## src/rtl/pb_conditioner.sv

```systemverilog
// pb_conditioner
//   Pushbutton / switch input conditioner. Each pushbutton passes through a
//   2-flop synchroniser, a debounce counter and a RELEASED/HELD state machine.
//   The result is a one-cycle press strobe plus a debounced level. Switches
//   only pass through a 2-flop synchroniser.
//
//   Optional feature macro: PB_AUTOREPEAT_EN
//     When defined, this adds the RPT_DELAY and RPT_RATE parameters. A held
//     button then re-strobes pb_pulse RPT_DELAY cycles after the press, and
//     every RPT_RATE cycles after that until it is released.
//
// Ports:
//   clk       in   system clock, rising edge
//   rst_n     in   asynchronous active-low reset
//   pb_raw    in   [NUM_PB-1:0] raw pushbutton pins (active high, bouncy)
//   sw_raw    in   [SW_W-1:0]   raw switch pins
//   pb_pulse  out  [NUM_PB-1:0] one-cycle strobe per accepted press
//   pb_level  out  [NUM_PB-1:0] debounced button level (1 = held)
//   sw_sync   out  [SW_W-1:0]   synchronised switch value
module pb_conditioner #(
  parameter int NUM_PB    = 5,
  parameter int DB_CYCLES = 1000000,
  parameter int CNT_W     = 20,
  parameter int SW_W      = 4
`ifdef PB_AUTOREPEAT_EN
  ,
  parameter int RPT_DELAY = 25000000,
  parameter int RPT_RATE  = 5000000
`endif
) (
  input  logic              clk,
  input  logic              rst_n,
  input  logic [NUM_PB-1:0] pb_raw,
  input  logic [SW_W-1:0]   sw_raw,
  output logic [NUM_PB-1:0] pb_pulse,
  output logic [NUM_PB-1:0] pb_level,
  output logic [SW_W-1:0]   sw_sync
);

  typedef enum logic {
    RELEASED = 1'b0,
    HELD     = 1'b1
  } pb_state_t;

  // The last count value before the level change is accepted.
  localparam logic [CNT_W-1:0] CNT_MAX = CNT_W'(DB_CYCLES - 1);

`ifdef PB_AUTOREPEAT_EN
  localparam logic [31:0] RPT_DELAY_MAX = 32'(RPT_DELAY - 1);
  localparam logic [31:0] RPT_RATE_MAX  = 32'(RPT_RATE - 1);
`endif

  logic [NUM_PB-1:0] pb_s1_r;
  logic [NUM_PB-1:0] pb_s2_r;
  logic [SW_W-1:0]   sw_s1_r;
  logic [SW_W-1:0]   sw_s2_r;

  // Two-flop synchronisers for every button and switch pin.
  always_ff @(posedge clk or negedge rst_n) begin
    if (!rst_n) begin
      pb_s1_r <= {NUM_PB{1'b0}};
      pb_s2_r <= {NUM_PB{1'b0}};
      sw_s1_r <= {SW_W{1'b0}};
      sw_s2_r <= {SW_W{1'b0}};
    end else begin
      pb_s1_r <= pb_raw;
      pb_s2_r <= pb_s1_r;
      sw_s1_r <= sw_raw;
      sw_s2_r <= sw_s1_r;
    end
  end

  assign sw_sync = sw_s2_r;

  genvar g;
  generate
    for (g = 0; g < NUM_PB; g++) begin : g_ch
      pb_state_t        state_r;
      pb_state_t        state_nxt_s;
      logic [CNT_W-1:0] cnt_r;
      logic [CNT_W-1:0] cnt_nxt_s;
      logic             pulse_r;
      logic             pulse_nxt_s;
`ifdef PB_AUTOREPEAT_EN
      logic [31:0]      rpt_r;
      logic [31:0]      rpt_nxt_s;
      logic             rpt_phase_r;      // 0: waiting for the first repeat, 1: repeating at RPT_RATE
      logic             rpt_phase_nxt_s;
`endif

      // Next-state, debounce count and press strobe for this channel.
      always_comb begin
        state_nxt_s = state_r;
        cnt_nxt_s   = cnt_r;
        pulse_nxt_s = 1'b0;
`ifdef PB_AUTOREPEAT_EN
        rpt_nxt_s       = rpt_r;
        rpt_phase_nxt_s = rpt_phase_r;
`endif
        case (state_r)
          RELEASED: begin
`ifdef PB_AUTOREPEAT_EN
            rpt_nxt_s       = 32'd0;
            rpt_phase_nxt_s = 1'b0;
`endif
            if (pb_s2_r[g] && (cnt_r == CNT_MAX)) begin
              state_nxt_s = HELD;
              cnt_nxt_s   = {CNT_W{1'b0}};
              pulse_nxt_s = 1'b1;
            end else begin
              // Any sample that matches the current level restarts the count.
              cnt_nxt_s = pb_s2_r[g] ? (cnt_r + CNT_W'(1)) : {CNT_W{1'b0}};
            end
          end
          HELD: begin
            if (!pb_s2_r[g] && (cnt_r == CNT_MAX)) begin
              // Release wins over a repeat that falls on the same edge.
              state_nxt_s = RELEASED;
              cnt_nxt_s   = {CNT_W{1'b0}};
`ifdef PB_AUTOREPEAT_EN
              rpt_nxt_s       = 32'd0;
              rpt_phase_nxt_s = 1'b0;
`endif
            end else begin
              cnt_nxt_s = pb_s2_r[g] ? {CNT_W{1'b0}} : (cnt_r + CNT_W'(1));
`ifdef PB_AUTOREPEAT_EN
              if (rpt_r == (rpt_phase_r ? RPT_RATE_MAX : RPT_DELAY_MAX)) begin
                pulse_nxt_s     = 1'b1;
                rpt_nxt_s       = 32'd0;
                rpt_phase_nxt_s = 1'b1;
              end else begin
                rpt_nxt_s = rpt_r + 32'd1;
              end
`endif
            end
          end
          default: begin
            state_nxt_s = RELEASED;
            cnt_nxt_s   = {CNT_W{1'b0}};
          end
        endcase
      end

      // Channel state, counters and registered strobe.
      always_ff @(posedge clk or negedge rst_n) begin
        if (!rst_n) begin
          state_r <= RELEASED;
          cnt_r   <= {CNT_W{1'b0}};
          pulse_r <= 1'b0;
`ifdef PB_AUTOREPEAT_EN
          rpt_r       <= 32'd0;
          rpt_phase_r <= 1'b0;
`endif
        end else begin
          state_r <= state_nxt_s;
          cnt_r   <= cnt_nxt_s;
          pulse_r <= pulse_nxt_s;
`ifdef PB_AUTOREPEAT_EN
          rpt_r       <= rpt_nxt_s;
          rpt_phase_r <= rpt_phase_nxt_s;
`endif
        end
      end

      assign pb_pulse[g] = pulse_r;
      assign pb_level[g] = (state_r == HELD);
    end
  endgenerate

endmodule

```

## config.mk

```make
export PLATFORM = ihp-sg13g2
export DESIGN_NAME = pb_conditioner
export DESIGN_NICKNAME = d
export VERILOG_FILES = /design/src/rtl/pb_conditioner.sv
export SDC_FILE = /design/constraint.sdc
export NUM_CORES = 1
export LEC_CHECK = 0
export BUFFER_PORTS_ARGS = -buffer_cell sg13g2_buf_4
export CELL_PAD_IN_SITES_DETAIL_PLACEMENT = 1
export CELL_PAD_IN_SITES_GLOBAL_PLACEMENT = 2
export CORE_AREA = 20 20 173 176
export DETAILED_ROUTE_END_ITERATION = 16
export DIE_AREA = 0 0 193 196
export PLACE_DENSITY = 0.87
export SLEW_MARGIN = 20
export SYNTH_ARGS = -nofsm -noshare
export SYNTH_HDL_FRONTEND = slang
export SYNTH_SLANG_ARGS = --single-unit
```

## constraint.sdc

```tcl
create_clock -name clk -period 2.07 [get_ports clk]
set_input_delay 0 -clock clk [delete_from_list [all_inputs] [get_ports clk]]
set_output_delay 0 -clock clk [all_outputs]
set_load 0.05 [all_outputs]
```

# == Word-level counts from Yosys, hierarchy flattened ==
# Index checks and enable logic that the tools add are counted.
# classes
bitwise,5
n_eq_ne,5
n_addsub,5
mux,45
reduce_logical,15
# ops
operator,count
20-bit two-way mux,20
20-bit case mux with 2 select lines,5
"20-bit by 1-bit adder with 20-bit output, second input constant",5
"20-bit equality test, second input constant",5
1-bit two-way mux,15
1-bit logical AND,10
1-bit case mux with 2 select lines,5
1-bit logical NOT,5
1-bit inverter,5
# totals
register_bits,128
word_cells,94
out_inout_bits,14

# == Logic depth before layout (Yosys ltp) ==
# Gate-level depths: netlist of the first run.
# logic_depth
depth_word,4
mapped_depth,8
mapped_depth_nobuf,5

# == Least setup slack after synthesis of the first run ==
# No wires, ideal clock.
# synth_path
path_type,register to register
startpoint,register g_ch[3].cnt_r[0]
endpoint,register g_ch[3].cnt_r[19]
setup_time_ns,0.119
arrival_ns,1.024
path_buffers,3
path_slack_ns,0.926
required_ns,1.951
stages_incl_launch_ff,9
path_cell_list,dfrbpq_1 > buf_8 > and4_1 > buf_8 > nand3_1 > nor4_2 > or2_1 > buf_8 > nor2_2
# synth_via
elab_chain_len,4
# synth_lines
item,line_no,source
start: declaration,80,logic [CNT_W-1:0] cnt_r;
start signal: assignment,148,cnt_r <= {CNT_W{1'b0}};
start signal: assignment,156,cnt_r <= cnt_nxt_s;
20-bit by 1-bit adder with 20-bit output / 20-bit equality test (equally long branches),n/a,
"20-bit two-way mux, or another cell as far along",125,cnt_nxt_s = pb_s2_r[g] ? {CNT_W{1'b0}} : (cnt_r + CNT_W'(1));
"20-bit two-way mux, on equally long branches","116, 106",
20-bit case mux with 2 select lines *,100,case (state_r)
via g_ch[3].cnt_nxt_s[19],81,logic [CNT_W-1:0] cnt_nxt_s;
# Mark *: on every way through the listed nets, which the timed path passes. The rest lies on a longest branch.

# == Worst setup path in the final report of the first run ==
# layout_path
startpoint,register g_ch[1].cnt_r[0]
endpoint,register g_ch[1].cnt_r[16]
# layout_via
elab_chain_len,4
# layout_lines
item,line_no
start: declaration,80
start signal: assignment,148
start signal: assignment,156
20-bit by 1-bit adder with 20-bit output / 20-bit equality test (equally long branches),n/a
"20-bit two-way mux, or another cell as far along",125
"20-bit two-way mux, on equally long branches","116, 106"
20-bit case mux with 2 select lines *,100
via g_ch[1].cnt_nxt_s[16],81
# Marks and branches as above.

==> flow_summary.yaml, run 1 <==
run_status:
  status: "finished with violations"
  violations: "max-fanout violations"
critical_path:
  path_cells: "nand4_1 > nor3_1 > buf_1 > nand3_1 > xor2_1 > nor2_1"
  cp-end-kind: "register"
  cp.arrival_ns: 1.74
  reg2reg_slack_ns: 0.56
  crit_fanout: 8
  crit_buf_inv: 1
  cp.required_ns: 2.31
  crit_family: "simple AND/OR/NAND/NOR gates"
  critPathSlowestCell: "nand4_1"
  start_kind: "register"
  path_class: "register to register"
  max_stage_delay_ns: 0.31
run:
  max_cap_violations: 0
timing:
  tns_ns: 0
  timing.final.ws_setup_ns: 0.5609
  maxSlewViolCount: 0
  rsz0062_at_grt: "false"
  slew_headroom_pct: 84.87
  post-route-period-util_pct: 72.90
  fmax_mhz: 662.6
  finClkSkew_ns: 0.004391
  fin_hold_ws_ns: 0.1032
  max_slew.worst_pin.slew_ns: 0.3793
  min_period_ns: 1.509
  setup_viol: 0
  hold_viol_final: 0
  drv_fanout: 1
placed_design:
  dp_slack_ns: 0.5635
  gp_congestion: 0.4733
  port_buffers: 24
  dpl.hpwl_mm: 10.96
drt:
  metal3WireLength_mm: 6.519
  via_count: 3875
  firstDrtPassIters: 4
  wl_metal2_mm: 9.232
  ant_nets: 0
  drt-initial-drc-count: 124
  vias_per_cell: 6.112
  drc: 0
  dr_wl_metal4_um: 65
  top_layer: "Metal4"
  post_drt_wl_per_cell_um: 24.95
  drt_wl_total_mm: 15.82
die:
  dieWidth_um: 193
  die_h_um: 196
  rows: 40
  core_sq_um: 23080
  initial_core_util_pct: 46.95
  io_pins: 25
  tap_cells: 0
  die-area_sq_um: 37830
grt:
  antenna_found_initial: 0
  gr-total-overflow: 0
  grt.total_usage_pct: 5.958
  grt_max_degree: 17
  grt_pass1_wl_mm: 26.73
  grt_pass1_vias: 4352
synth:
  seq_area_frac_synth_pct: 57.87
  synth_top_area_share_pct: 57.87
  syn_inst: 562
  synth_cell_type_count: 28
  syn_nets: 573
  netlist_area_sq_um: 10840
  yosysTopAreaCell: "dfrbpq_1"
  ys_top_cells_by_area: "dfrbpq_1, xnor2_1, nor2_1"
  synth-seq-cells: 128
  ys_warn_count: 1
  syn_avg_cell_area_sq_um: 19.28
layout:
  diodes: 0
  final_common_cell: "dfrbpq_1"
  layout_common_cells: "dfrbpq_1, nor2_1, xnor2_1, xor2_1, buf_8"
  drive_gt1_share_pct: 15.30
  nNetsFinal: 647
  fillers: 1392
  areaGrowthSynthToFinish_pct: 16.43
cts:
  clock_sinks: 128
  numCtsBuffers: 49
  clock_latency_ns: 0.37
  ctsResizeCount: 0
  root_buffer: "buf_8"
  clockBufferDepth: 3
  h-tree-depth: 5
  clk_pin_slew_ns: 0.02
  cts_tree: "done"
  postCtsSetupBuffers: 0
power_and_ir_drop:
  peakVddDrop_uv: 7942
  pwr_density_cell_nw_per_um2: 532.1
  p_leak_nw: 684.1
  finalPower_mw: 6.712
hold_path:
  hold_path_class: "primary input to register"
[report_power, final]
group          switching [mW]  internal [mW]
logic                  0.0731         0.0470
registers              0.0226           3.38
clock network           0.900           2.29
[final timing paths]
kind / from / cells after the start / to
setup / recovery: g_ch[1].cnt_r[0] / 6 / g_ch[1].cnt_r[16]
hold / removal: pb_raw[2] / 2 / pb_s1_r[2]
setup reg to reg: g_ch[1].cnt_r[0] / 6 / g_ch[1].cnt_r[16]
hold reg to reg: sw_s1_r[3] / 0 / sw_sync[3]
max in group asynchronous: rst_n / 5 / g_ch[3].cnt_r[11]
min in group asynchronous: rst_n / 3 / g_ch[3].cnt_r[7]
[flip-flops by register name (all words and copies together), names as in the netlist]
signal        cells
pb_s2_r           5
g_ch.pulse_r      5
pb_s1_r           5
sw_s1_r           4
g_ch.state_r      5
sw_sync           4
g_ch.cnt_r      100
[metrics by stage]
stage	utilization [%]	std cells	cell area [sq um]
after global routing	54.66	634	12620
after global placement	47.44	575	10950
after CTS	54.66	634	12620
after detailed placement	47.44	575	10950
final	54.66	634	12620
after floorplan	-	562	10840
[what timing repair did]
| action | CTS | global route |
|---|---|---|
| hold buffers | 10 | 0 |
| endpoints found under the hold margin | 13 | 0 |
| endpoints found under the setup margin | 0 | 0 |
[routing by layer]
metal | vias to the layer above | GRT usage [%]
Metal4 | 0 | 0.05805
Metal2 | 1785 | 15.36
Metal1 | 2077 | -
Metal5 | - | 0
Metal3 | 13 | 9.045
[cell families after synthesis]
family | synth area share [%]
XOR/XNOR | 13.40
AND/OR/NAND/NOR | 22.71
AO/OA/AOI/OAI | 0.2512
buffers and inverters | 5.442
multiplexers | 0.3349
flip-flops | 57.87
[synthesized netlist by cell type]
master,number
nor2_2,14
or4_1,6
nand2_1,32
xor2_1,48
and3_1,8
inv_1,23
nand2b_2,1
xnor2_1,52
mux2_1,2
nor4_1,8
nor2_1,97
buf_2,8
nor3_1,11
or2_1,3
nor2b_1,3
or3_1,1
nand3_1,25
buf_1,24
and2_1,6
nand2b_1,6
and4_1,11
nand4_1,25
buf_8,8
nor3_2,1
o21ai_1,3
nor4_2,6
dfrbpq_1,128
buf_4,2
[final cells by class]
class / instances / area, sq um / area share, %
repair buffers: 65 / 740.3 / 5.868
clock buffers: 49 / 1504 / 11.92
flip-flops and latches: 128 / 6271 / 49.71
inverters: 23 / 125.2 / 0.9924
multi-input cells: 369 / 3975 / 31.51
(Power assumes the default switching activity.)
==> run 2: changes to the inputs <==
--- a/config.mk
+++ b/config.mk
@@ -8,10 +8,10 @@
 export BUFFER_PORTS_ARGS = -buffer_cell sg13g2_buf_4
 export CELL_PAD_IN_SITES_DETAIL_PLACEMENT = 1
 export CELL_PAD_IN_SITES_GLOBAL_PLACEMENT = 2
-export CORE_AREA = 20 20 173 176
+export CORE_AREA = 20 20 180 183
 export DETAILED_ROUTE_END_ITERATION = 16
-export DIE_AREA = 0 0 193 196
-export PLACE_DENSITY = 0.87
+export DIE_AREA = 0 0 200 203
+export PLACE_DENSITY = 0.8
 export SLEW_MARGIN = 20
 export SYNTH_ARGS = -nofsm -noshare
 export SYNTH_HDL_FRONTEND = slang
==> constraint.sdc (replaced) <==
create_clock -name clk -period 1.42 [get_ports clk]
set_input_delay 0 -clock clk [delete_from_list [all_inputs] [get_ports clk]]
set_output_delay 0 -clock clk [all_outputs]
set_load 0.05 [all_outputs]
==> flow_summary.yaml, run 2 (synthesis gave the netlist of run 1 again) <==
run_status:
  status: "finished with violations"
  violations: "max-fanout violations"
hold_path:
  hold_path_class: "primary input to register"
  hold_path_depth: 2
  holdCritStartpoint: "pb_raw[3]"
  hold_end: "pb_s1_r[3]"
layout:
  layout_common_cells: "dfrbpq_1, nor2_1, xnor2_1, xor2_1, buf_1"
  finish.instance_area_sq_um: 12700
  nNetsFinal: 658
  largest_register_ff_count: 100
  drive_gt1_share_pct: 15.04
  largest-register: "g_ch.cnt_r"
  fillers: 1566
  diodes: 0
  areaGrowthSynthToFinish_pct: 17.16
  final_common_cell: "dfrbpq_1"
drt:
  dr_wl_metal4_um: 56
  metal3WireLength_mm: 6.648
  firstDrtPassIters: 4
  wl_metal2_mm: 9.390
  ant_nets: 0
  drt_wl_total_mm: 16.10
  vias_per_cell: 6.047
  drt-initial-drc-count: 153
  drc: 0
  post_drt_wl_per_cell_um: 24.95
  via_count: 3900
cts:
  clock_latency_ns: 0.37
  root_buffer: "buf_8"
  numCtsBuffers: 49
  clock_sinks: 128
  cts_tree: "done"
  postCtsSetupBuffers: 0
  h-tree-depth: 5
  clockBufferDepth: 3
  clk_pin_slew_ns: 0.02
timing:
  fmax_mhz: 771.6
  tns_ns: 0
  slew_headroom_pct: 87.95
  hold_viol_final: 0
  setup_viol: 0
  fin_hold_ws_ns: 0.09920
  min_period_ns: 1.296
  rsz0062_at_grt: "false"
  drv_fanout: 1
  post-route-period-util_pct: 91.26
  maxSlewViolCount: 0
  finClkSkew_ns: 0.007496
  max_slew.worst_pin.slew_ns: 0.3022
power_and_ir_drop:
  p_leak_nw: 823.8
  finalPower_mw: 9.782
  peakVddDrop_uv: 12660
  pwr_density_cell_nw_per_um2: 770.5
critical_path:
  reg2reg_slack_ns: 0.12
  r2r-end: "g_ch[3].cnt_r[17]"
  cp.required_ns: 1.66
  reg2reg_depth: 5
  cp.arrival_ns: 1.54
  path_class: "register to register"
  regToRegStartpoint: "g_ch[3].cnt_r[1]"
  crit_fanout: 7
  cp-end-kind: "register"
  start_kind: "register"
grt:
  antenna_found_initial: 0
  gr-total-overflow: 0
  grt_pass1_wl_mm: 27.16
  grt_pass1_vias: 4381
  grt_max_degree: 17
  grt.total_usage_pct: 5.621
die:
  die-area_sq_um: 40600
  core_sq_um: 25380
  die_h_um: 203
  dieWidth_um: 200
  io_pins: 25
  tap_cells: 0
  initial_core_util_pct: 42.70
  rows: 42
placed_design:
  port_buffers: 24
  dpl.hpwl_mm: 11.39
  place_area_sq_um: 11030
  gp_congestion: 0.4754
run:
  max_cap_violations: 0
[run 2: cell count changes in the layout (fill, tap and decap cells not counted)]
cell | before | now
or2_1 | 3 | 2
buf_1 | 29 | 41
buf_2 | 2 | 1
or2_2 | 0 | 1
[run 2: where the power goes]
| group | internal [mW] | switching (mW) |
|---|---|---|
| Combinational | 0.0713 | 0.109 |
| Sequential | 4.93 | 0.0326 |
| Clock | 3.33 | 1.30 |
| Total | 8.34 | 1.45 |
[run 2: cell type report]
class	instances	area, sq um	share of cell area [%]
Clock buffer	49	1504	11.85
Multi-Input combinational cell	369	3977	31.33
Inverter	23	125.2	0.9861
Sequential cell	128	6271	49.39
Timing Repair Buffer	76	818.3	6.446
[run 2: per-layer routing]
layer   GRT usage, %  part of all wire, %
Metal2         14.57                   58
Metal3         8.507                   41
Metal4             0                 0.35
Metal5             0                    0
[run 2: what timing repair did]
| action | 4_1_cts | 5_1_grt |
|---|---|---|
| setup endpoints to repair | 0 | 6 |
| hold endpoints to repair | 14 | 0 |
| hold buffers | 10 | 0 |
| gates resized for setup | 0 | 1 |
[run 2: worst max-delay path by stage]
stage	from	end	slack [ns]	cells past startpoint
global route	g_ch[3].cnt_r[0]	g_ch[3].cnt_r[17]	0.0003	5
detailed placement	g_ch[2].cnt_r[2]	g_ch[2].cnt_r[17]	0.1	5
global placement	g_ch[2].cnt_r[0]	g_ch[2].cnt_r[18]	0.17	5
floorplan	g_ch[3].cnt_r[0]	g_ch[3].cnt_r[19]	0.28	8
finish	g_ch[3].cnt_r[1]	g_ch[3].cnt_r[17]	0.12	5
CTS	g_ch[2].cnt_r[0]	g_ch[2].cnt_r[17]	0.09	5
[run 2: metrics by stage]
step / util [%] / setup WS, ns / cells
finish: 50.03 / 0.1241 / 645
global route: 50.03 / 0.0002809 / 645
CTS: 50.02 / 0.08932 / 645
detailed placement: 43.45 / 0.09564 / 586
global placement: 43.45 / 0.1748 / 586
floorplan: - / 0.2764 / 562
[run 2: critical path: stages, from the launching register on]
cell and delay, ns:
dfrbpq_1 0.23, and4_1 0.23, nand3_1 0.18, nor4_2 0.20, or2_1 0.25, nor2_2 0.08
==> run 3: changes to the inputs <==
==> constraint.sdc (replaced) <==
create_clock -name clk -period 1.23 [get_ports clk]
set_input_delay 0 -clock clk [delete_from_list [all_inputs] [get_ports clk]]
set_output_delay 0 -clock clk [all_outputs]
set_load 0.05 [all_outputs]
==> flow_summary.yaml, run 3 (synthesis gave the netlist of run 1 again) <==
run_status:
  status: "finished with violations"
  violations: "max-fanout violations"
die:
  die_h_um: 203
  core_sq_um: 25380
  tap_cells: 0
  dieWidth_um: 200
  initial_core_util_pct: 42.70
  rows: 42
  io_pins: 25
  die-area_sq_um: 40600
layout:
  fillers: 1578
  ff_latch_area_sq_um: 6274
  final_common_cell: "dfrbpq_1"
  layout_common_cells: "dfrbpq_1, nor2_1, buf_1, xnor2_1, xor2_1"
  drive_gt1_share_pct: 17.38
  diodes: 0
  multi_input_area_sq_um: 4024
  largest_register_ff_count: 100
  largest-register: "g_ch.cnt_r"
  areaGrowthSynthToFinish_pct: 20.28
  nNetsFinal: 692
  fin_util_pct: 51.36
  finish.instance_area_sq_um: 13030
placed_design:
  gp_congestion: 0.4750
  port_buffers: 24
  place_area_sq_um: 11220
  dpl.hpwl_mm: 11.90
  dp_slack_ns: -0.001854
critical_path:
  start_kind: "register"
  cpMostUsedCell: "nand4_1"
  crit_fanout: 5
  path_class: "register to register"
  cp.depth: 6
  crit_buf_inv: 1
  reg2reg_depth: 6
  path_cells: "nand4_1 > nor3_2 > buf_2 > nand4_1 > xor2_1 > nor2_2"
  cp-end-kind: "register"
  critPathSlowestCell: "dfrbpq_1"
  crit_family: "simple AND/OR/NAND/NOR gates"
  max_stage_delay_ns: 0.23
  cp.required_ns: 1.47
  cp.arrival_ns: 1.45
drt:
  metal3WireLength_mm: 6.897
  vias_per_cell: 5.885
  dr_wl_metal4_um: 68
  drc: 0
  drt_wl_total_mm: 16.92
  drt-initial-drc-count: 142
  top_layer: "Metal4"
  post_drt_wl_per_cell_um: 24.92
  wl_metal2_mm: 9.952
  via_count: 3996
  ant_nets: 0
  firstDrtPassIters: 4
power_and_ir_drop:
  pwr_density_cell_nw_per_um2: 866.1
  finalPower_mw: 11.29
  p_leak_nw: 800.9
  peakVddDrop_uv: 19940
timing:
  post-route-period-util_pct: 97.80
  tns_ns: 0
  drv_fanout: 1
  setup_viol: 0
  maxSlewViolCount: 0
  timing.final.ws_setup_ns: 0.02707
  fmax_mhz: 831.3
  min_period_ns: 1.203
  slew_headroom_pct: 86.53
  finClkSkew_ns: 0.005173
  hold_viol_final: 0
  max_slew.worst_pin.slew_ns: 0.3377
cts:
  numCtsBuffers: 49
  clockBufferDepth: 3
  clock_latency_ns: 0.37
  root_buffer: "buf_8"
  cts_tree: "done"
  h-tree-depth: 5
  clock_sinks: 128
  clk_pin_slew_ns: 0.02
grt:
  grt_pass1_wl_mm: 27.50
  grt_max_degree: 17
  antenna_found_initial: 0
  grt_pass1_vias: 4466
  gr-total-overflow: 0
  grt.total_usage_pct: 5.729
hold_path:
  hold_path_class: "primary input to register"
  hold_path_depth: 2
run:
  max_cap_violations: 0
==> run 3: what timing repair did <==
action | 4_1_cts | 5_1_grt
endpoints found under the hold margin | 28 | 0
endpoints found under the setup margin | 2 | 47
setup buffers | 0 | 10
gates resized for setup | 1 | 14
hold buffers | 10 | 0
pin swaps | 1 | 11
==> run 3: final timing paths <==
kind	startpoint	end	slack, ns
setup / recovery	g_ch[2].cnt_r[1]	g_ch[2].cnt_r[14]	0.03
hold / removal	sw_raw[1]	sw_s1_r[1]	0.10
setup reg to reg	g_ch[2].cnt_r[1]	g_ch[2].cnt_r[14]	0.03
hold reg to reg	sw_s1_r[0]	sw_sync[0]	0.19
max in group asynchronous	rst_n	g_ch[2].cnt_r[18]	0.55
min in group asynchronous	rst_n	g_ch[3].cnt_r[5]	0.35
==> run 3: layout make-up <==
type	instances	area share, %
Inverter	23	0.9606
Multi-Input combinational cell	369	30.88
Sequential cell	128	48.14
Timing Repair Buffer	110	8.478
Clock buffer	49	11.54
==> run 3: layer usage <==
| metal | GRT usage, % | vias up |
|---|---|---|
| Metal1 | - | 2176 |
| Metal4 | 0 | 0 |
| Metal5 | 0 | - |
| Metal3 | 8.851 | 19 |
| Metal2 | 14.63 | 1801 |
==> run 3: worst register-to-register path: stages, from the launching register on <==
cell and delay [ns]:
dfrbpq_1 0.23, nand4_1 0.20, nor3_2 0.16, buf_2 0.13, nand4_1 0.16, xor2_1 0.14, nor2_2 0.06
==> run 3: where the power goes <==
group / internal (mW) / switching (mW)
combinational: 0.0863 / 0.132
sequential: 5.70 / 0.0361
clock: 3.85 / 1.49
total: 9.63 / 1.66
==> run 3: stage by stage <==
step / cells / hold slack (ns)
finish: 679 / 0.1031
floorplan: 562 / 0.03223
detailed placement: 610 / 0.09211
CTS: 669 / 0.07963
global placement: 610 / 0.09189
global route: 679 / 0.07081
